`src/rtl/axi_sram_slave_if.sv`:
```
// axi_intf: AXI3/AXI4 channel bundle shared by masters and slaves.
//   AW/W/B : write address, write data, write response
//   AR/R   : read address, read data
//   modport master drives valids/payloads; modport slave drives readys/responses.
interface axi_intf #(
    parameter int ID_WIDTH   = 10,
    parameter int ADDR_WIDTH = 32,
    parameter int DATA_WIDTH = 32
);
    logic [ID_WIDTH-1:0]     awid;
    logic [ADDR_WIDTH-1:0]   awaddr;
    logic [7:0]              awlen;
    logic [2:0]              awsize;
    logic [1:0]              awburst;
    logic                    awlock;
    logic [3:0]              awcache;
    logic [2:0]              awprot;
    logic                    awvalid;
    logic                    awready;

    logic [ID_WIDTH-1:0]     wid;
    logic [DATA_WIDTH-1:0]   wdata;
    logic [DATA_WIDTH/8-1:0] wstrb;
    logic                    wlast;
    logic                    wvalid;
    logic                    wready;

    logic [ID_WIDTH-1:0]     bid;
    logic [1:0]              bresp;
    logic                    bvalid;
    logic                    bready;

    logic [ID_WIDTH-1:0]     arid;
    logic [ADDR_WIDTH-1:0]   araddr;
    logic [7:0]              arlen;
    logic [2:0]              arsize;
    logic [1:0]              arburst;
    logic                    arlock;
    logic [3:0]              arcache;
    logic [2:0]              arprot;
    logic                    arvalid;
    logic                    arready;

    logic [ID_WIDTH-1:0]     rid;
    logic [DATA_WIDTH-1:0]   rdata;
    logic [1:0]              rresp;
    logic                    rlast;
    logic                    rvalid;
    logic                    rready;

    modport master (
        output awid, awaddr, awlen, awsize, awburst, awlock, awcache, awprot, awvalid,
        input  awready,
        output wid, wdata, wstrb, wlast, wvalid,
        input  wready,
        input  bid, bresp, bvalid,
        output bready,
        output arid, araddr, arlen, arsize, arburst, arlock, arcache, arprot, arvalid,
        input  arready,
        input  rid, rdata, rresp, rlast, rvalid,
        output rready
    );

    modport slave (
        input  awid, awaddr, awlen, awsize, awburst, awlock, awcache, awprot, awvalid,
        output awready,
        input  wid, wdata, wstrb, wlast, wvalid,
        output wready,
        output bid, bresp, bvalid,
        input  bready,
        input  arid, araddr, arlen, arsize, arburst, arlock, arcache, arprot, arvalid,
        output arready,
        output rid, rdata, rresp, rlast, rvalid,
        input  rready
    );
endinterface

```
`src/rtl/axi_sram_slave.sv`:
```
// axi_sram_slave: AXI slave bridging one burst at a time onto a single-port
// synchronous SRAM (read data returned one cycle after the access).
//   clk, rst    : clock, synchronous active-high reset
//   s           : AXI slave port (axi_intf.slave)
//   sram_cs     : chip select, one access per cycle
//   sram_we     : byte write enables (all zero = read)
//   sram_addr   : word address
//   sram_wdata  : write data
//   sram_rdata  : read data, valid the cycle after a read access
module axi_sram_slave #(
    parameter int ID_WIDTH       = 10,
    parameter int ADDR_WIDTH     = 32,
    parameter int DATA_WIDTH     = 32,
    parameter int MEM_ADDR_WIDTH = 14
) (
    input  logic                      clk,
    input  logic                      rst,
    axi_intf.slave                    s,
    output logic                      sram_cs,
    output logic [DATA_WIDTH/8-1:0]   sram_we,
    output logic [MEM_ADDR_WIDTH-1:0] sram_addr,
    output logic [DATA_WIDTH-1:0]     sram_wdata,
    input  logic [DATA_WIDTH-1:0]     sram_rdata
);
    localparam int LB = $clog2(DATA_WIDTH / 8);
    localparam logic [ADDR_WIDTH-1:0] ONE = 1;

    typedef enum logic [2:0] {
        IDLE, AW_ACC, WR, WRESP, AR_ACC, RD_REQ, RD_DATA
    } state_t;

    state_t                  state, state_nxt;
    logic                    prio_wr;
    logic [ID_WIDTH-1:0]     id_q;
    logic [ADDR_WIDTH-1:0]   addr_q, addr_nxt;
    logic [7:0]              len_q, cnt;
    logic [2:0]              size_q;
    logic [1:0]              burst_q;
    logic                    err_q;
    logic [DATA_WIDTH-1:0]   rdata_q;
    logic                    rd_fresh;
    logic                    go_wr, go_rd, last;
    logic [ADDR_WIDTH-1:0]   incr, wmask;

    // Sideband fields this target does not act on.
    logic unused_sideband;
    assign unused_sideband = ^{s.awlock, s.awcache, s.awprot, s.arlock, s.arcache,
                               s.arprot, s.wid, s.wlast};

    // Round-robin: on contention prio_wr selects the write channel.
    assign go_wr = s.awvalid && (!s.arvalid || prio_wr);
    assign go_rd = s.arvalid && (!s.awvalid || !prio_wr);
    assign last  = (cnt == len_q);

    always_comb begin
        incr  = ONE << size_q;
        wmask = ((ADDR_WIDTH'(len_q) + ONE) << size_q) - ONE;
        case (burst_q)
            2'b00:   addr_nxt = addr_q;
            2'b10:   addr_nxt = (addr_q & ~wmask) | ((addr_q + incr) & wmask);
            default: addr_nxt = addr_q + incr;
        endcase
    end

    always_ff @(posedge clk) begin
        if (rst) begin
            state    <= IDLE;
            prio_wr  <= 1'b0;
            id_q     <= '0;
            addr_q   <= '0;
            len_q    <= '0;
            size_q   <= '0;
            burst_q  <= '0;
            err_q    <= 1'b0;
            cnt      <= '0;
            rdata_q  <= '0;
            rd_fresh <= 1'b0;
        end else begin
            state    <= state_nxt;
            rd_fresh <= (state == RD_REQ);
            if (rd_fresh)
                rdata_q <= sram_rdata;
            case (state)
                IDLE: begin
                    if (go_rd)
                        prio_wr <= 1'b1;
                    else if (go_wr)
                        prio_wr <= 1'b0;
                end
                AW_ACC: begin
                    id_q    <= s.awid;
                    addr_q  <= s.awaddr;
                    len_q   <= s.awlen;
                    size_q  <= s.awsize;
                    burst_q <= s.awburst;
                    cnt     <= '0;
                    err_q   <= (s.awburst == 2'b11) || (int'(s.awsize) > LB);
                end
                AR_ACC: begin
                    id_q    <= s.arid;
                    addr_q  <= s.araddr;
                    len_q   <= s.arlen;
                    size_q  <= s.arsize;
                    burst_q <= s.arburst;
                    cnt     <= '0;
                    err_q   <= (s.arburst == 2'b11) || (int'(s.arsize) > LB);
                end
                WR: begin
                    if (s.wvalid && !last) begin
                        cnt    <= cnt + 8'd1;
                        addr_q <= addr_nxt;
                    end
                end
                RD_DATA: begin
                    if (s.rready && !last) begin
                        cnt    <= cnt + 8'd1;
                        addr_q <= addr_nxt;
                    end
                end
                default: ;
            endcase
        end
    end

    always_comb begin
        state_nxt  = state;
        s.awready  = 1'b0;
        s.wready   = 1'b0;
        s.bvalid   = 1'b0;
        s.bid      = '0;
        s.bresp    = 2'b00;
        s.arready  = 1'b0;
        s.rvalid   = 1'b0;
        s.rid      = '0;
        s.rdata    = '0;
        s.rresp    = 2'b00;
        s.rlast    = 1'b0;
        sram_cs    = 1'b0;
        sram_we    = '0;
        sram_addr  = '0;
        sram_wdata = '0;
        case (state)
            IDLE: begin
                if (go_rd)
                    state_nxt = AR_ACC;
                else if (go_wr)
                    state_nxt = AW_ACC;
            end
            AW_ACC: begin
                s.awready = 1'b1;
                state_nxt = WR;
            end
            WR: begin
                s.wready = 1'b1;
                if (s.wvalid) begin
                    if (!err_q) begin
                        sram_cs    = 1'b1;
                        sram_we    = s.wstrb;
                        sram_wdata = s.wdata;
                        sram_addr  = addr_q[MEM_ADDR_WIDTH+LB-1:LB];
                    end
                    if (last)
                        state_nxt = WRESP;
                end
            end
            WRESP: begin
                s.bvalid = 1'b1;
                s.bid    = id_q;
                s.bresp  = err_q ? 2'b10 : 2'b00;
                if (s.bready)
                    state_nxt = IDLE;
            end
            AR_ACC: begin
                s.arready = 1'b1;
                state_nxt = RD_REQ;
            end
            RD_REQ: begin
                if (!err_q) begin
                    sram_cs   = 1'b1;
                    sram_addr = addr_q[MEM_ADDR_WIDTH+LB-1:LB];
                end
                state_nxt = RD_DATA;
            end
            RD_DATA: begin
                // First cycle shows the SRAM output directly; later cycles
                // hold the captured copy so rdata is stable across stalls.
                s.rvalid = 1'b1;
                s.rid    = id_q;
                s.rdata  = err_q ? '0 : (rd_fresh ? sram_rdata : rdata_q);
                s.rresp  = err_q ? 2'b10 : 2'b00;
                s.rlast  = last;
                if (s.rready)
                    state_nxt = last ? IDLE : RD_REQ;
            end
            default: state_nxt = IDLE;
        endcase
    end
endmodule

```
`src/flat_wrapper.sv`:
```
// flat-port wrapper written by rule: the top's interface ports become plain ports
module axi_sram_slave_flat 
#(
    parameter int ID_WIDTH       = 10,
    parameter int ADDR_WIDTH     = 32,
    parameter int DATA_WIDTH     = 32,
    parameter int MEM_ADDR_WIDTH = 14
)
  (clk, rst, sram_cs, sram_we, sram_addr, sram_wdata, sram_rdata, s_awid, s_awaddr, s_awlen, s_awsize, s_awburst, s_awlock, s_awcache, s_awprot, s_awvalid, s_awready, s_wid, s_wdata, s_wstrb, s_wlast, s_wvalid, s_wready, s_bid, s_bresp, s_bvalid, s_bready, s_arid, s_araddr, s_arlen, s_arsize, s_arburst, s_arlock, s_arcache, s_arprot, s_arvalid, s_arready, s_rid, s_rdata, s_rresp, s_rlast, s_rvalid, s_rready);
  axi_intf #(.ID_WIDTH(ID_WIDTH), .ADDR_WIDTH(ADDR_WIDTH), .DATA_WIDTH(DATA_WIDTH)) s_i ();
  input  logic clk;
  input  logic rst;
  output logic sram_cs;
  output logic [DATA_WIDTH/8-1:0] sram_we;
  output logic [MEM_ADDR_WIDTH-1:0] sram_addr;
  output logic [DATA_WIDTH-1:0] sram_wdata;
  input  logic [DATA_WIDTH-1:0] sram_rdata;
  input wire logic [$bits(s_i.awid)-1:0] s_awid;
  input wire logic [$bits(s_i.awaddr)-1:0] s_awaddr;
  input wire logic [$bits(s_i.awlen)-1:0] s_awlen;
  input wire logic [$bits(s_i.awsize)-1:0] s_awsize;
  input wire logic [$bits(s_i.awburst)-1:0] s_awburst;
  input wire logic [$bits(s_i.awlock)-1:0] s_awlock;
  input wire logic [$bits(s_i.awcache)-1:0] s_awcache;
  input wire logic [$bits(s_i.awprot)-1:0] s_awprot;
  input wire logic [$bits(s_i.awvalid)-1:0] s_awvalid;
  output wire logic [$bits(s_i.awready)-1:0] s_awready;
  input wire logic [$bits(s_i.wid)-1:0] s_wid;
  input wire logic [$bits(s_i.wdata)-1:0] s_wdata;
  input wire logic [$bits(s_i.wstrb)-1:0] s_wstrb;
  input wire logic [$bits(s_i.wlast)-1:0] s_wlast;
  input wire logic [$bits(s_i.wvalid)-1:0] s_wvalid;
  output wire logic [$bits(s_i.wready)-1:0] s_wready;
  output wire logic [$bits(s_i.bid)-1:0] s_bid;
  output wire logic [$bits(s_i.bresp)-1:0] s_bresp;
  output wire logic [$bits(s_i.bvalid)-1:0] s_bvalid;
  input wire logic [$bits(s_i.bready)-1:0] s_bready;
  input wire logic [$bits(s_i.arid)-1:0] s_arid;
  input wire logic [$bits(s_i.araddr)-1:0] s_araddr;
  input wire logic [$bits(s_i.arlen)-1:0] s_arlen;
  input wire logic [$bits(s_i.arsize)-1:0] s_arsize;
  input wire logic [$bits(s_i.arburst)-1:0] s_arburst;
  input wire logic [$bits(s_i.arlock)-1:0] s_arlock;
  input wire logic [$bits(s_i.arcache)-1:0] s_arcache;
  input wire logic [$bits(s_i.arprot)-1:0] s_arprot;
  input wire logic [$bits(s_i.arvalid)-1:0] s_arvalid;
  output wire logic [$bits(s_i.arready)-1:0] s_arready;
  output wire logic [$bits(s_i.rid)-1:0] s_rid;
  output wire logic [$bits(s_i.rdata)-1:0] s_rdata;
  output wire logic [$bits(s_i.rresp)-1:0] s_rresp;
  output wire logic [$bits(s_i.rlast)-1:0] s_rlast;
  output wire logic [$bits(s_i.rvalid)-1:0] s_rvalid;
  input wire logic [$bits(s_i.rready)-1:0] s_rready;
  assign s_i.awid = s_awid;
  assign s_i.awaddr = s_awaddr;
  assign s_i.awlen = s_awlen;
  assign s_i.awsize = s_awsize;
  assign s_i.awburst = s_awburst;
  assign s_i.awlock = s_awlock;
  assign s_i.awcache = s_awcache;
  assign s_i.awprot = s_awprot;
  assign s_i.awvalid = s_awvalid;
  assign s_awready = s_i.awready;
  assign s_i.wid = s_wid;
  assign s_i.wdata = s_wdata;
  assign s_i.wstrb = s_wstrb;
  assign s_i.wlast = s_wlast;
  assign s_i.wvalid = s_wvalid;
  assign s_wready = s_i.wready;
  assign s_bid = s_i.bid;
  assign s_bresp = s_i.bresp;
  assign s_bvalid = s_i.bvalid;
  assign s_i.bready = s_bready;
  assign s_i.arid = s_arid;
  assign s_i.araddr = s_araddr;
  assign s_i.arlen = s_arlen;
  assign s_i.arsize = s_arsize;
  assign s_i.arburst = s_arburst;
  assign s_i.arlock = s_arlock;
  assign s_i.arcache = s_arcache;
  assign s_i.arprot = s_arprot;
  assign s_i.arvalid = s_arvalid;
  assign s_arready = s_i.arready;
  assign s_rid = s_i.rid;
  assign s_rdata = s_i.rdata;
  assign s_rresp = s_i.rresp;
  assign s_rlast = s_i.rlast;
  assign s_rvalid = s_i.rvalid;
  assign s_i.rready = s_rready;
  axi_sram_slave #(.ID_WIDTH(ID_WIDTH), .ADDR_WIDTH(ADDR_WIDTH), .DATA_WIDTH(DATA_WIDTH), .MEM_ADDR_WIDTH(MEM_ADDR_WIDTH)) u_core (.clk(clk), .rst(rst), .s(s_i), .sram_cs(sram_cs), .sram_we(sram_we), .sram_addr(sram_addr), .sram_wdata(sram_wdata), .sram_rdata(sram_rdata));
endmodule
```
`config.mk`:
```
export PLATFORM = ihp-sg13g2
export DESIGN_NAME = axi_sram_slave_flat
export DESIGN_NICKNAME = d
export VERILOG_FILES = /design/src/rtl/axi_sram_slave_if.sv /design/src/rtl/axi_sram_slave.sv /design/src/flat_wrapper.sv
export SDC_FILE = /design/constraint.sdc
export NUM_CORES = 1
export LEC_CHECK = 0
export ABC_CLOCK_PERIOD_IN_PS = 4250
export BUFFER_PORTS_ARGS = -buffer_cell sg13g2_buf_4
export CAP_MARGIN = 25
export CORE_ASPECT_RATIO = 0.5
export CORE_UTILIZATION = 55
export CTS_CLUSTER_DIAMETER = 120
export DETAILED_ROUTE_END_ITERATION = 10
export PLACE_DENSITY = 0.95
export SLEW_MARGIN = 40
export SYNTH_ARGS = -nofsm -noshare
export SYNTH_HDL_FRONTEND = slang
export SYNTH_SLANG_ARGS = --single-unit
```
`constraint.sdc`:
```
create_clock -name clk -period 4.25 [get_ports clk]
set_clock_uncertainty 0.1 [all_clocks]
set_input_delay 1.275 -clock clk [delete_from_list [all_inputs] [get_ports clk]]
set_output_delay 1.275 -clock clk [all_outputs]
set_load 0.05 [all_outputs]
```
`ihp-sg13g2_excerpts/config.mk`:
```
# From ihp-sg13g2/config.mk (excerpt)
# A value set with ?= is a default, which the design's own settings replace.
export DONT_USE_CELLS += \
sg13g2_lgcp_1 \
sg13g2_sighold \
sg13g2_slgcp_1 \
sg13g2_dfrbp_2
export IO_PLACER_V ?= Metal2
export IO_PLACER_H ?= Metal3
export CORE_MARGIN ?= 17.5
export PLACE_DENSITY ?= 0.65
export MIN_ROUTING_LAYER    ?= Metal2
export MAX_ROUTING_LAYER    ?= Metal5
```
`ihp-sg13g2_excerpts/tech.lef`:
```
# From ihp-sg13g2/lef/sg13g2_tech.lef (excerpt)
LAYER Metal2
  TYPE ROUTING ;
  DIRECTION VERTICAL ;
  PITCH 0.48 ;
  WIDTH 0.20 ;
END Metal2
LAYER Metal3
  TYPE ROUTING ;
  DIRECTION HORIZONTAL ;
  PITCH 0.42 ;
  WIDTH 0.20 ;
END Metal3
LAYER Metal4
  TYPE ROUTING ;
  DIRECTION VERTICAL ;
  PITCH 0.48 ;
  WIDTH 0.20 ;
END Metal4
LAYER Metal5
  TYPE ROUTING ;
  DIRECTION HORIZONTAL ;
  PITCH 0.42 ;
  WIDTH 0.20 ;
END Metal5
# From ihp-sg13g2/lef/sg13g2_stdcell.lef (excerpt)
SITE CoreSite
  CLASS CORE ;
  SIZE 0.48 BY 3.78 ;
END CoreSite
```
`ihp-sg13g2_excerpts/setRC.tcl`:
```
# From ihp-sg13g2/setRC.tcl (excerpt)
# Resistance in kohm and capacitance in pF, per um of wire. Final timing uses extracted values instead.
set_layer_rc -layer Metal2 -resistance 2.53519E-03 -capacitance 1.69121E-04
set_layer_rc -layer Metal3 -resistance 1.54329E-03 -capacitance 1.82832E-04
set_layer_rc -layer Metal4 -resistance 6.31424E-04 -capacitance 1.66454E-04
set_layer_rc -layer Metal5 -resistance 6.84051E-04 -capacitance 8.57431E-05
set_wire_rc -signal -resistance 2.07259E-03 -capacitance 1.73072E-04
set_wire_rc -clock -resistance 2.48603E-03 -capacitance 1.44812E-04
```
`ihp-sg13g2_excerpts/cells.lib`:
```
/* Excerpt of the cell library that the flow read, with its values unchanged. Cells: for some kinds
   of gate, the type with the most total area after synthesis of run 1. It also covers part of the
   worst setup path after layout of run 1. Delay tables are given for some arcs of that path, cut to
   the rows and columns near its slews and loads. The other tables are samples, cut to their first
   index points. Everything else is left out. */
/* ihp-sg13g2/lib/sg13g2_stdcell_typ_1p20V_25C.lib */
library (sg13g2_stdcell_typ_1p20V_25C) {
  delay_model : table_lookup;
  capacitive_load_unit (1,pf);
  leakage_power_unit : "1pW";
  time_unit : "1ns";
  voltage_unit : "1V";
  input_threshold_pct_fall : 50;
  input_threshold_pct_rise : 50;
  nom_temperature : 25;
  nom_voltage : 1.2;
  output_threshold_pct_fall : 50;
  output_threshold_pct_rise : 50;
  slew_lower_threshold_pct_fall : 20;
  slew_lower_threshold_pct_rise : 20;
  slew_upper_threshold_pct_fall : 80;
  slew_upper_threshold_pct_rise : 80;
  operating_conditions (sg13g2_stdcell_typ_1p20V_25C) {
    process : 1;
    temperature : 25;
    voltage : 1.2;
  }
  lu_table_template (TIMING_DELAY_7x7ds1) {
    variable_1 : input_net_transition;
    variable_2 : total_output_net_capacitance;
  }
  power_lut_template (passive_POWER_7x1ds1) {
    variable_1 : input_transition_time;
  }
  cell (sg13g2_and2_1) {
    area : 9.072;
    cell_leakage_power : 137.61;
    pin (X) {
      direction : "output";
      function : "(A*B)";
      max_capacitance : 0.3;
      timing () {
        related_pin : "B";
        timing_sense : positive_unate;
        timing_type : combinational;
        cell_rise (TIMING_DELAY_7x7ds1) {
          index_1 ("0.0966, 0.174, 0.3294");
          index_2 ("0.001, 0.0234");
          values ( \
            "0.101782, 0.171414", \
            "0.12286, 0.19369", \
            "0.153264, 0.226618" \
          );
        }
      }
    }
    pin (A) {
      direction : "input";
      capacitance : 0.00254256;
      rise_capacitance : 0.00254437;
      fall_capacitance : 0.00254074;
    }
    pin (B) {
      direction : "input";
      capacitance : 0.00253612;
      rise_capacitance : 0.0025895;
      fall_capacitance : 0.00248274;
    }
  }
  cell (sg13g2_buf_1) {
    area : 7.2576;
    pin (X) {
      direction : "output";
      function : "A";
      max_capacitance : 0.3;
      timing () {
        related_pin : "A";
        timing_sense : positive_unate;
        timing_type : combinational;
        cell_rise (TIMING_DELAY_7x7ds1) {
          index_1 ("0.174, 0.3294, 0.6408, 1.263");
          index_2 ("0.0234, 0.039, 0.0648");
          values ( \
            "0.170779, 0.214343, 0.286279", \
            "0.202704, 0.246186, 0.317797", \
            "0.249008, 0.292117, 0.363637", \
            "0.315172, 0.358203, 0.429152" \
          );
        }
      }
    }
    pin (A) {
      direction : "input";
      capacitance : 0.00226339;
      rise_capacitance : 0.00229273;
      fall_capacitance : 0.00223405;
    }
  }
  cell (sg13g2_buf_4) {
    area : 14.5152;
    pin (X) {
      direction : "output";
      function : "A";
      max_capacitance : 1.2;
      timing () {
        related_pin : "A";
        timing_sense : positive_unate;
        timing_type : combinational;
        cell_rise (TIMING_DELAY_7x7ds1) {
          index_1 ("0.0186, 0.0966, 0.174");
          index_2 ("0.001, 0.0936");
          values ( \
            "0.0708627, 0.146472", \
            "0.112562, 0.189354", \
            "0.142069, 0.221334" \
          );
        }
      }
    }
    pin (A) {
      direction : "input";
      capacitance : 0.00370215;
      rise_capacitance : 0.0038592;
      fall_capacitance : 0.00354511;
    }
  }
  cell (sg13g2_dfrbpq_1) {
    area : 48.9888;
    cell_leakage_power : 510.516;
    pin (Q) {
      direction : "output";
      function : "IQ";
      max_capacitance : 0.3;
    }
    pin (CLK) {
      direction : "input";
      capacitance : 0.00276968;
      rise_capacitance : 0.00296935;
      fall_capacitance : 0.00253673;
      internal_power () {
        rise_power (passive_POWER_7x1ds1) {
          index_1 ("0.0186, 0.0966, 0.174");
          values ( \
            "0.0110468, 0.0106605, 0.0106869" \
          );
        }
      }
    }
    pin (D) {
      direction : "input";
      capacitance : 0.00141962;
      rise_capacitance : 0.00140953;
      fall_capacitance : 0.00142972;
    }
    pin (RESET_B) {
      direction : "input";
      capacitance : 0.00508666;
      rise_capacitance : 0.00509659;
      fall_capacitance : 0.00507838;
    }
    ff (IQ,IQN) {
      clear : "RESET_B'";
      clocked_on : "CLK";
      next_state : "D";
    }
  }
  cell (sg13g2_mux2_1) {
    area : 18.144;
    cell_leakage_power : 246.339;
    pin (X) {
      direction : "output";
      function : "(!S*A0)+(S*A1)";
      max_capacitance : 0.3;
    }
    pin (A0) {
      direction : "input";
      capacitance : 0.00278055;
      rise_capacitance : 0.00282301;
      fall_capacitance : 0.00273808;
    }
    pin (A1) {
      direction : "input";
      capacitance : 0.00288461;
      rise_capacitance : 0.0029269;
      fall_capacitance : 0.00284232;
    }
    pin (S) {
      direction : "input";
      capacitance : 0.00505031;
      rise_capacitance : 0.00509659;
      fall_capacitance : 0.00500403;
    }
  }
  cell (sg13g2_nand3_1) {
    area : 9.072;
    pin (Y) {
      direction : "output";
      function : "!(A*B*C)";
      max_capacitance : 0.3;
      timing () {
        related_pin : "B";
        timing_sense : negative_unate;
        timing_type : combinational;
        cell_fall (TIMING_DELAY_7x7ds1) {
          index_1 ("0.0186, 0.0966, 0.174");
          index_2 ("0.001, 0.0234");
          values ( \
            "0.0533148, 0.188643", \
            "0.0793009, 0.223065", \
            "0.0964369, 0.254611" \
          );
        }
      }
    }
    pin (A) {
      direction : "input";
      capacitance : 0.00287977;
      rise_capacitance : 0.00291574;
      fall_capacitance : 0.0028438;
    }
    pin (B) {
      direction : "input";
      capacitance : 0.00300949;
      rise_capacitance : 0.00311491;
      fall_capacitance : 0.00290407;
    }
    pin (C) {
      direction : "input";
      capacitance : 0.00297917;
      rise_capacitance : 0.00310025;
      fall_capacitance : 0.00285809;
    }
  }
  cell (sg13g2_nor2_1) {
    area : 7.2576;
    pin (Y) {
      direction : "output";
      function : "!(A+B)";
      max_capacitance : 0.3;
      timing () {
        related_pin : "B";
        timing_sense : negative_unate;
        timing_type : combinational;
        cell_rise (TIMING_DELAY_7x7ds1) {
          index_1 ("0.174, 0.3294");
          index_2 ("0.0234, 0.039, 0.0648");
          values ( \
            "0.236449, 0.327929, 0.476635", \
            "0.294866, 0.395804, 0.54924" \
          );
        }
      }
    }
    pin (A) {
      direction : "input";
      capacitance : 0.00304068;
      rise_capacitance : 0.00301218;
      fall_capacitance : 0.00306918;
    }
    pin (B) {
      direction : "input";
      capacitance : 0.00291906;
      rise_capacitance : 0.00299277;
      fall_capacitance : 0.00284534;
    }
  }
}
```
Yosys cells after proc, flatten, opt, wreduce, memory -nomap -nowiden
Index checks and enable logic that the tools add are counted.
{"block": "word_totals", "rom_bits": 0, "regBits": 101, "latchBits": 0, "elab_cells": 111, "ramBits": 0, "in_bits": 212, "n_memories": 0}
{"block": "op_classes", "div_mod_pow": 0, "bitwise_logic": 4, "order_cmp": 2, "reduce_logical": 23, "multipliers": 0, "eq_ne": 17, "n_addsub": 4, "n_mux": 48, "n_shift": 2}
{"cell": "32-bit two-way mux", "count": 8}
{"cell": "32-bit one-hot mux with 4 select lines", "count": 1}
{"cell": "32-bit bitwise AND", "count": 2}
{"cell": "32-bit one-hot mux with 2 select lines", "count": 1}
{"cell": "32-bit adder", "count": 1}
{"cell": "32-bit inverter", "count": 1}
{"cell": "32-bit OR", "count": 1}
{"cell": "1-bit by 3-bit left shift with 32-bit output, first input constant", "count": 1}
{"cell": "32-bit by 3-bit left shift with 32-bit output", "count": 1}
{"cell": "32-bit by 1-bit subtractor with 32-bit output, second input constant", "count": 1}
{"cell": "14-bit two-way mux", "count": 2}
{"cell": "14-bit one-hot mux with 2 select lines", "count": 1}
{"cell": "8-bit one-hot mux with 3 select lines", "count": 1}
{"cell": "3-bit two-way mux", "count": 7}
{"cell": "3-bit one-hot mux with 7 select lines", "count": 1}
{"cell": "10-bit two-way mux", "count": 2}
{"cell": "10-bit one-hot mux with 2 select lines", "count": 1}
{"cell": "8-bit two-way mux", "count": 2}
{"cell": "8-bit one-hot mux with 2 select lines", "count": 1}
{"cell": "4-bit two-way mux", "count": 3}
{"cell": "1-bit two-way mux", "count": 10}
{"cell": "8-bit by 1-bit adder with 9-bit output, second input constant", "count": 1}
{"cell": "3-bit equality test, second input constant", "count": 3}
{"cell": "8-bit by 1-bit adder with 8-bit output, second input constant", "count": 1}
{"cell": "other kinds (24)", "count": 46}

Depth between registers and ports, before layout
Gate-level depths: netlist of run 1.
{"block": "depth", "word_depth": 9, "mapped_depth": 15, "ltp_nobuf": 10}

Worst setup path after synthesis of run 1
Ideal clock, no wire load.
{"block": "synth_path", "path_kind": "input to output", "start": "input port s_wvalid", "end": "output port sram_addr[10]", "path_buffers": 1, "required_time_ns": 2.875, "stages": 4, "setup_slack_ns": 0.742, "t_arrival_ns": 2.133, "path_cell_list": "nand3_1 > a21oi_1 > buf_1 > and2_1"}
{"block": "synth_via", "elab_chain_cells": 2}
{"item": "start: declaration", "line_no": "flat_wrapper.sv:32", "rtl": "input wire logic [$bits(s_i.wvalid)-1:0] s_wvalid;"}
{"item": "14-bit two-way mux", "line_no": "axi_sram_slave.sv:155", "rtl": "if (s.wvalid) begin"}
{"item": "14-bit one-hot mux with 2 select lines", "line_no": "axi_sram_slave.sv:142", "rtl": "case (state)"}
{"item": "end: declaration", "line_no": "flat_wrapper.sv:15", "rtl": "output logic [MEM_ADDR_WIDTH-1:0] sram_addr;"}
Every way passes these cells.

Worst setup path in the final report of run 1
{"block": "layout_path", "start": "input port s_wvalid", "end": "output port sram_wdata[19]"}
{"block": "layout_via", "elab_chain_cells": 2}
{"item": "32-bit two-way mux", "line_no": "axi_sram_slave.sv:155"}
{"item": "32-bit two-way mux", "line_no": "axi_sram_slave.sv:142"}
{"item": "end: declaration", "line_no": "flat_wrapper.sv:16", "rtl": "output logic [DATA_WIDTH-1:0] sram_wdata;"}
Every way passes these cells.

Cells and area after synthesis of run 1, for the excerpt's cell types
{"lib_cell": "dfrbpq_1", "count": 85, "total_area_um2": 4164.0}
{"lib_cell": "and2_1", "count": 156, "total_area_um2": 1415.2}
{"lib_cell": "mux2_1", "count": 42, "total_area_um2": 762.0}
{"lib_cell": "nor2_1", "count": 82, "total_area_um2": 595.1}
{"lib_cell": "buf_1", "count": 60, "total_area_um2": 435.5}
{"lib_cell": "nand3_1", "count": 37, "total_area_um2": 335.7}
{"lib_cell": "buf_4", "count": 6, "total_area_um2": 87.1}
{"lib_cell": "other types (31)", "count": 444, "total_area_um2": 4711.3}
{"lib_cell": "all cells", "count": 912, "total_area_um2": 12506.0}

Slew, load and delay along the final worst setup path of run 1
Extracted parasitics: loads include the wires, and delays are computed at the effective capacitance, not at the whole load.
{"block": "layout_path_start", "path_kind": "input to output", "input_arrival_ns": 1.2750}
{"lib_cell": "buf_4", "pins": "A to X", "edges": "rise to rise", "input_wire_delay_ns": 0.0001, "input_transition_ns": 0.0003, "fanout": 2, "output_load_pF": 0.0106, "cell_delay_ns": 0.0688}
{"lib_cell": "nand3_1", "pins": "B to Y", "edges": "rise to fall", "input_wire_delay_ns": 0.0001, "input_transition_ns": 0.0270, "fanout": 3, "output_load_pF": 0.0197, "cell_delay_ns": 0.1699}
{"lib_cell": "nor2_1", "pins": "B to Y", "edges": "fall to rise", "input_wire_delay_ns": 0.0002, "input_transition_ns": 0.2016, "fanout": 8, "output_load_pF": 0.0480, "cell_delay_ns": 0.3909}
{"lib_cell": "buf_1", "pins": "A to X", "edges": "rise to rise", "input_wire_delay_ns": 0.0022, "input_transition_ns": 0.4091, "fanout": 8, "output_load_pF": 0.0353, "cell_delay_ns": 0.2474}
{"lib_cell": "and2_1", "pins": "B to X", "edges": "rise to rise", "input_wire_delay_ns": 0.0007, "input_transition_ns": 0.1511, "fanout": 1, "output_load_pF": 0.0088, "cell_delay_ns": 0.1411}
{"lib_cell": "buf_4", "pins": "A to X", "edges": "rise to rise", "input_wire_delay_ns": 0.0001, "input_transition_ns": 0.0496, "fanout": 1, "output_load_pF": 0.0533, "cell_delay_ns": 0.1299}
{"block": "layout_capture", "t_arrival_ns": 2.4272, "required_time_ns": 2.8750, "setup_slack_ns": 0.4478}

==> results of run 1 <==
==> area by class of cell <==
type / count / area, um2 / area share, %
clock buffer: 17 / 749.3 / 4.309
clock inverter: 11 / 59.88 / 0.3443
inverter: 24 / 132.5 / 0.7616
multi-input combinational: 708 / 7210 / 41.46
sequential: 85 / 4164 / 23.94
tie: 87 / 631.4 / 3.631
timing repair buffer: 349 / 4443 / 25.55
==> registers in the layout (all words and copies together), names as in the netlist <==
register / cells
u_core.addr_q: 16
u_core.burst_q: 2
u_core.cnt: 8
u_core.err_q: 1
u_core.id_q: 10
u_core.len_q: 8
u_core.prio_wr: 1
u_core.rd_fresh: 1
u_core.rdata_q: 32
u_core.size_q: 3
u_core.state: 3
==> tightest hold or removal path, delay by kind of cell (launching register included) <==
kind | cells | cell delay, ns
AO/OA/AOI/OAI | 1 | 0.06
flip-flops | 1 | 0.20
AND/OR/NAND/NOR | 1 | 0.05
==> power groups by stage <==
| stage | sequential (mW) | combinational (mW) | clock [mW] |
|---|---|---|---|
| floorplan | 1.40 | 1.40 | 0 |
| detailed placement | 1.49 | 1.73 | 0 |
| global route | 1.51 | 1.94 | 0.884 |
| finish | 1.49 | 1.79 | 0.845 |
| global placement | 1.48 | 1.66 | 0 |
| CTS | 1.49 | 1.75 | 0.851 |
==> metal layers <==
metal,part of all wire (%),vias up
Metal1,-,3861
Metal2,48,3601
Metal3,44,456
Metal4,7.3,8
Metal5,0.095,-
==> placed cells by master, fill, tap and decap left out, types with 42 or more instances in the layout <==
| master | synthesis | routed |
|---|---|---|
| buf_4 | 6 | 263 |
| buf_1 | 60 | 85 |
| mux2_1 | 42 | 42 |
| and2_1 | 156 | 156 |
| a21oi_1 | 55 | 55 |
| dfrbpq_1 | 85 | 85 |
| nor3_1 | 43 | 43 |
| nor2_1 | 82 | 82 |
| tiehi | 1 | 85 |
| o21ai_1 | 43 | 43 |
==> cells by family (layout without fill, tap and decap cells) <==
kind of cell	after synthesis	in the layout
other cells	2	87
xor+xnor	17	17
mux	44	44
compound gates	168	168
buf+inv	117	401
flops	85	85
simple gates	479	479
==> metrics by stage <==
step	setup WS, ns	cell area, um2
after floorplan	0.7422	13120
after CTS	0.4640	17390
after global placement	0.5606	16580
after global routing	0.3783	17390
final	0.4478	17390
after detailed placement	0.4897	16580
==> final timing paths <==
path | cells past startpoint | start | end
setup / recovery | 6 | s_wvalid | sram_wdata[19]
hold / removal | 2 | u_core.addr_q[15] | u_core.addr_q[15]
setup reg to reg | 11 | u_core.len_q[1] | u_core.addr_q[10]
hold reg to reg | 2 | u_core.addr_q[15] | u_core.addr_q[15]
==> flow_metrics.tcl, run 1 <==
set metrics [dict create \
    outcome "finished, violations left" \
    violations "max-fanout violations" \
    min_path_type "reg2reg" \
    power.net_switching_mw 1.523 \
    post_cts_resized 0 \
    first_pass_iters 5 \
    combPwrFrac_pct 43.4 \
    synthFlopType "dfrbpq_1" \
    synth_seq_cells 85 \
    synthCells 912 \
    path_cells "buf_4, nand3_1, nor2_1, buf_1, and2_1, buf_4" \
    cp_slowest_cell "nor2_1" \
    synth_area_leaders "dfrbpq_1 33%, and2_1 11%, mux2_1 6.1%, nor2_1 4.8%, a221oi_1 4.5%" \
    htreeDepth 4 \
    pwr-share-seq_pct 36.1 \
    drive_above_1_share_pct 22.56 \
    syn_to_final_growth_pct 39.05 \
    metal3_length_mm 16.24 \
    ys_types 38 \
    cp_num_buf_inv 3 \
    first_iter_violations 869 \
    arrival_ns 2.43 \
    synth.mux.area_fraction_pct 6.413 \
    slew_headroom_pct 83.20 \
    viasPerCell 6.187 \
    track_usage_pct 13.60 \
    ioPinCount 325 \
    slew_viol_final 0 \
    rsz0062_at_grt "no" \
    seq_area_frac_synth_pct 33.30 \
    cts.clk_slew.worst_paths_ns 0.03 \
    power.leakage_nw 426.6 \
    fanout_violations 1 \
    clk_latency_ns 0.30 \
    port_buffers 263 \
    wl_per_cell_um 28.72 \
    cp_max_fo 8 \
    post_synth.cell_area_avg_um2 13.71 \
    crit_family "simple AND/OR/NAND/NOR gates" \
    grt_max_degree 17 \
    p_per_area_nw_per_um2 237.0 \
    grt_overflow_total 0 \
    fp.dieArea_um2 35160 \
    cpPeakStageDelay_ns 0.39 \
    hold_violations 0 \
    grt_pass1_vias 7571 \
    wl_metal2_mm 17.85 \
    wl_metal4_mm 2.679 \
    synth-simple-area-share_pct 34.75 \
    worst_setup_path_start_kind "input pin" \
    power.total_mw 4.122 \
    postCtsSetupBuffers 0 \
    crit_path_end_kind "output port" \
    rows 27 \
    globalplace.congestion 0.5912 \
    synth_xor_area_share_pct 1.973 \
    die_x_um 248.3 \
    final_cell_count_no_fill 1281 \
    placed_cells 1253 \
    utilization_pct 80.14 \
    synth_top_area_share_pct 33.30 \
    synth.most_common_cell "and2_1" \
    hpwl_mm 30.05 \
    start_util_pct 57.63 \
    core_um2 21700 \
    synth_comb_area_leader "simple AND/OR/NAND/NOR gates" \
    grt_pass1_wl_mm 55.07 \
    num_antenna_cells 0 \
    tightest_slew_ns 0.4212 \
    clock_sinks 85 \
    p_int_mw 2.599 \
    grt_util_metal3_pct 20.61 \
    clockBufferDepth 2 \
    synth_common_cells "156 x and2_1, 85 x dfrbpq_1, 82 x nor2_1" \
    die_h_um 141.6 \
    maxCapViolCount 0 \
    cpMostUsedCell "buf_4" \
    crit_type "in2out" \
    p_clk_share_pct 20.5 \
    nets 1484 \
    drc 0 \
    irDropWorstVdd_mv 8.420 \
    numCtsBuffers 17 \
    clock-root-buffer "buf_8" \
    synth_top_cell_by_area "dfrbpq_1" \
    netlist_area_um2 12510 \
    fillers 859 \
    tap_cells 0 \
    antenna_found_initial 0 \
    fmax_mhz 263.0 \
    cts_tree "built" \
    switching_share_pct 36.94 \
    reg2reg_slack_ns 1.65 \
    global_route.usage.metal2_pct 34.80 \
    ys_warn_count 1 \
    ant_nets 0 \
    metal4_usage_pct 0.8200 \
    required_ns 2.87 \
    fin_crit_sh_pct 89.46 \
    fin_tns_setup_ns 0 \
    whs_ns 0.2404 \
    post-route-min-period_ns 3.802 \
    globalRoute.busiestLayer "Metal2" \
    drt_wl_total_mm 36.80 \
    setup_viol 0 \
    num_vias 7926 \
    synth_compound_area_share_pct 14.52 \
    hold_buffers 0 \
]
Note: power is estimated with default switching activity, not from simulation.
==> run 2: changes to the inputs <==
--- a/config.mk
+++ b/config.mk
@@ -5,11 +5,13 @@
 export SDC_FILE = /design/constraint.sdc
 export NUM_CORES = 1
 export LEC_CHECK = 0
+export ABC_AREA = 1
 export ABC_CLOCK_PERIOD_IN_PS = 4250
 export BUFFER_PORTS_ARGS = -buffer_cell sg13g2_buf_4
 export CAP_MARGIN = 25
 export CORE_ASPECT_RATIO = 0.5
-export CORE_UTILIZATION = 55
+export CORE_UTILIZATION = 54
+export CTS_BUF_LIST = sg13g2_buf_4 sg13g2_buf_8
 export CTS_CLUSTER_DIAMETER = 120
 export DETAILED_ROUTE_END_ITERATION = 10
 export PLACE_DENSITY = 0.95
==> flow_metrics.tcl, run 2 <==
set metrics [dict create \
    grt_pass1_wl_mm 49.44 \
    ys_warn_count 1 \
    seq_area_frac_synth_pct 37.19 \
    synth.most_common_cell "nor2_1" \
    clockBufferDepth 2 \
    pwr-share-seq_pct 40.4 \
    grt_overflow_total 0 \
    clock_sinks 85 \
    top_register "u_core.rdata_q" \
    port_buffers 263 \
    cpPeakStageDelay_ns 0.17 \
    netlist_area_um2 11200 \
    ioPinCount 325 \
    fp.dieArea_um2 32650 \
    cp_slowest_cell "inv_1" \
    slew_viol_final 0 \
    hold_buffers 0 \
    finalInstanceArea_um2 16100 \
    power.net_switching_mw 1.366 \
    slew_headroom_pct 85.13 \
    power.total_mw 3.558 \
    worst_setup_path_start_kind "input pin" \
    synth_area_leaders "dfrbpq_1 37%, nor2_1 8.4%, nand2_1 6.8%, nand2b_1 6.8%, nand3_1 5.8%" \
    nets 1489 \
    clock-root-buffer "buf_8" \
    grt_max_degree 17 \
    first_pass_iters 5 \
    irDropWorstVdd_mv 6.640 \
    outcome "finished, violations left" \
    antenna_found_initial 0 \
    htreeDepth 4 \
    first_iter_violations 575 \
    synthCells 900 \
    ys_types 33 \
    final_cell_mix "263 x buf_4, 130 x nor2_1, 105 x nand2_1, 88 x inv_1" \
    cp_max_fo 8 \
    die_x_um 238.6 \
    hpwl_mm 26.95 \
    core_um2 19950 \
    setup_viol 0 \
    syn_to_final_growth_pct 43.80 \
    p_clk_share_pct 14.7 \
    p_int_mw 2.192 \
    fmax_mhz 268.2 \
    rows 26 \
    synth_top_area_share_pct 37.19 \
    crit_path_end_kind "output port" \
    cts_tree "built" \
    fanout_violations 1 \
    layout_commonest_cell "buf_4" \
    cp_num_buf_inv 7 \
    drc 0 \
    die_h_um 136.8 \
    largest_reg_flops 32 \
    num_vias 7239 \
    hold_violations 0 \
    start_util_pct 56.11 \
    violations "max-fanout violations" \
    track_usage_pct 12.88 \
    synthFlopType "dfrbpq_1" \
    post-route-min-period_ns 3.728 \
    crit_family "buffers and inverters" \
    grt_pass1_vias 7079 \
    num_antenna_cells 0 \
    viasPerCell 5.629 \
    globalplace.congestion 0.5572 \
    wl_per_cell_um 24.91 \
    reg_top3 "u_core.rdata_q x32, u_core.addr_q x16, u_core.id_q x10" \
    synth_top_cell_by_area "dfrbpq_1" \
    power.leakage_nw 379.3 \
    min_path_type "reg2reg" \
    drt_wl_total_mm 32.03 \
    p_per_area_nw_per_um2 221.0 \
    synth_common_cells "130 x nor2_1, 105 x nand2_1, 85 x dfrbpq_1" \
    post_synth.cell_area_avg_um2 12.44 \
    switching_share_pct 38.38 \
    fin_crit_sh_pct 87.72 \
    drive_above_1_share_pct 24.03 \
    cts.clk_slew.worst_paths_ns 0.03 \
    tap_cells 0 \
    numCtsBuffers 17 \
    clk_latency_ns 0.23 \
    rsz0062_at_grt "no" \
    path_cells "buf_4, inv_1, nor3_1, inv_1, buf_1, buf_1, buf_1, nor2b_1, buf_4" \
    tightest_slew_ns 0.3729 \
    dpl_cell_area_um2 15640 \
    ant_nets 0 \
    fillers 824 \
    cpMostUsedCell "buf_1" \
    maxCapViolCount 0 \
    fin_tns_setup_ns 0 \
    synth_seq_cells 85 \
    post_cts_resized 0 \
    postCtsSetupBuffers 0 \
    utilization_pct 80.69 \
    crit_type "in2out" \
    required_ns 2.87 \
    combPwrFrac_pct 44.9 \
    arrival_ns 2.35 \
]
[run 2: changes by cell type after synthesis, sizes merged, moves of 35 or more]
cell	delta
and2	-155
nand2	+76
nand2b	+72
inv	+56
nor2	+52
mux2	-44
buf	-35
nand3	+35
[run 2: logic make-up (layout without fill, tap and decap cells)]
family,Yosys count,after routing,synth area share (%)
simple gates,486,486,36.49
compound gates,168,168,15.20
buf+inv,138,439,8.265
flops,85,85,37.19
xor+xnor,21,21,2.722
other cells,2,87,0.1296
[run 2: layout make-up]
cell class                 instances  area [um2]  area share [%]
tie                               87       631.4           3.922
clock inverter                    11       59.88          0.3719
multi-input combinational        675        6093           37.84
timing repair buffer             331        4311           26.77
sequential                        85        4164           25.86
inverter                          80       440.9           2.738
clock buffer                      17       401.0           2.490
[run 2: path summary, 6_finish.rpt]
kind	from	endpoint	slack [ns]	cells after the start
worst max-delay path	s_wvalid	sram_wdata[9]	0.52	9
worst min-delay path	u_core.burst_q[1]	u_core.burst_q[1]	0.21	2
worst max register to register	u_core.state[0]	u_core.addr_q[14]	1.47	13
worst min register to register	u_core.burst_q[1]	u_core.burst_q[1]	0.21	2
[run 2: worst register-to-register path, delay by kind of cell (launching register included)]
kind	cells	stage delay [ns]
buf+inv	5	0.75
flops	1	0.21
simple gates	5	1.25
compound gates	3	0.34
[run 2: metrics by stage]
stage               hold WS, ns  std cells  worst slack (ns)
floorplan                0.1834        985            0.5254
global placement         0.1948       1258            0.5726
detailed placement       0.1954       1258            0.5468
CTS                      0.2055       1286            0.5329
global route             0.2132       1286            0.4262
finish                   0.2069       1286            0.5218
[run 2: metal layers]
layer   global-route usage (%)  vias up  routed length (um)
Metal1                       -     3680                   -
Metal2                   35.08     3260               18060
Metal3                   18.20      299               12340
Metal4                  0.2280        0                1640
Metal5                       0        -                   0
[run 2: power groups by stage]
stage	Combinational (mW)	Clock, mW	Sequential, mW
final	1.60	0.524	1.44
after global routing	1.75	0.569	1.45
after floorplan	1.13	0	1.40
after detailed placement	1.54	0	1.44
after global placement	1.47	0	1.44
after CTS	1.56	0.533	1.43
==> run 3: changes to the inputs <==
==> constraint.sdc (replaced) <==
create_clock -name clk -period 4.25 [get_ports clk]
set_clock_uncertainty 0.1 [all_clocks]
set_input_delay 1.0625 -clock clk [delete_from_list [all_inputs] [get_ports clk]]
set_output_delay 1.0625 -clock clk [all_outputs]
set_load 0.05 [all_outputs]
==> flow_metrics.tcl, run 3 (synthesis results as in run 2) <==
set metrics [dict create \
    post_cts_resized 0 \
    cpPeakStageDelay_ns 0.19 \
    switching_share_pct 38.07 \
    num_vias 7135 \
    largest_reg_flops 32 \
    pwr-share-seq_pct 40.6 \
    clock-root-buffer "buf_8" \
    track_usage_pct 12.66 \
    irDropWorstVdd_mv 7.109 \
    power.leakage_nw 377.1 \
    postCtsSetupBuffers 0 \
    cp_slowest_cell "buf_1" \
    antenna_found_initial 0 \
    tap_cells 0 \
    path_cells "buf_4, inv_1, nor3_1, inv_1, nand2_1, inv_1, buf_1, nor2_1, buf_4" \
    hold_buffers 0 \
    required_ns 3.09 \
    violations "max-fanout violations" \
    core_um2 19950 \
    outcome "finished, violations left" \
    die_h_um 136.8 \
    clockBufferDepth 2 \
    drt_wl_total_mm 31.52 \
    final_cell_mix "263 x buf_4, 130 x nor2_1, 105 x nand2_1, 88 x inv_1" \
    slew_headroom_pct 84.57 \
    grt_max_degree 17 \
    cp_max_fo 8 \
    die_x_um 238.6 \
    wl_per_cell_um 24.55 \
    arrival_ns 2.12 \
    tightest_slew_ns 0.3869 \
    worst_setup_path_start_kind "input pin" \
    start_util_pct 56.11 \
    rows 26 \
    syn_to_final_growth_pct 43.67 \
    hpwl_mm 26.79 \
    fanout_violations 1 \
    min_path_type "reg2reg" \
    clock_sinks 85 \
    setup_viol 0 \
    cpMostUsedCell "inv_1" \
    nets 1487 \
    hold_violations 0 \
    clk_latency_ns 0.23 \
    first_iter_violations 531 \
    num_antenna_cells 0 \
    layout_commonest_cell "buf_4" \
    power.total_mw 3.538 \
    ant_nets 0 \
    p_per_area_nw_per_um2 219.9 \
    ioPinCount 325 \
    rsz0062_at_grt "no" \
    top_register "u_core.rdata_q" \
    drive_above_1_share_pct 24.07 \
    cts_tree "built" \
    p_clk_share_pct 14.8 \
    grt_overflow_total 0 \
    grt_pass1_vias 7119 \
    setup_slack_ns 0.9695 \
    reg_top3 "u_core.rdata_q x32, u_core.addr_q x16, u_core.id_q x10" \
    fin_crit_sh_pct 77.19 \
    combPwrFrac_pct 44.6 \
    dpl_worst_slack_ns 0.9765 \
    fp.dieArea_um2 32650 \
    power.net_switching_mw 1.347 \
    fmax_mhz 304.8 \
    drc 0 \
    numCtsBuffers 17 \
    whs_ns 0.2094 \
    cts.clk_slew.worst_paths_ns 0.03 \
    viasPerCell 5.557 \
    p_int_mw 2.191 \
    globalplace.congestion 0.5581 \
    maxCapViolCount 0 \
    fin_tns_setup_ns 0 \
    crit_type "in2out" \
    first_pass_iters 4 \
    port_buffers 263 \
    post-route-min-period_ns 3.280 \
    htreeDepth 4 \
    crit_path_end_kind "output port" \
    grt_pass1_wl_mm 48.74 \
    slew_viol_final 0 \
]
==> run 3: routing by layer <==
metal	GRT usage (%)	share of wire, %	routed length, um	up-vias
Metal5	0.04203	0.10	32	-
Metal4	0.4425	4.7	1473	4
Metal3	17.99	39	12160	274
Metal2	34.06	57	17860	3182
Metal1	-	-	-	3675
==> run 3: worst paths after layout <==
kind,startpoint,to,slack (ns),cells past startpoint
setup / recovery,s_wvalid,sram_addr[7],0.97,9
hold / removal,u_core.id_q[5],u_core.id_q[5],0.21,2
setup reg to reg,u_core.len_q[0],u_core.addr_q[13],1.68,19
hold reg to reg,u_core.id_q[5],u_core.id_q[5],0.21,2
==> run 3: power by group through the flow <==
stage	logic (mW)	clock network, mW	registers, mW
3_5_place_dp	1.54	0	1.44
3_3_place_gp	1.47	0	1.44
5_1_grt	1.73	0.564	1.45
4_1_cts	1.55	0.532	1.43
2_1_floorplan	1.13	0	1.40
6_report	1.58	0.524	1.44
==> run 3: worst max-delay path, delay by kind of cell <==
kind,cells,cell delay (ns)
buffers and inverters,6,0.76
AND/OR/NAND/NOR,3,0.29
==> run 3: layout make-up <==
cell class | count | area [um2]
Tie cell | 87 | 631.4
Clock buffer | 17 | 401.0
Sequential cell | 85 | 4164
Clock inverter | 11 | 59.88
Multi-Input combinational cell | 675 | 6093
Timing Repair Buffer | 329 | 4297
Inverter | 80 | 440.9
Fill cell | 841 | 3868
==> run 3: through the flow <==
stage / area [um2] / instances / util [%]
6_report: 16090 / 1284 / 80.61
3_3_place_gp: 15630 / 1256 / 78.31
5_1_grt: 16090 / 1284 / 80.61
2_1_floorplan: 11810 / 985 / -
3_5_place_dp: 15630 / 1256 / 78.31
4_1_cts: 16090 / 1284 / 80.61
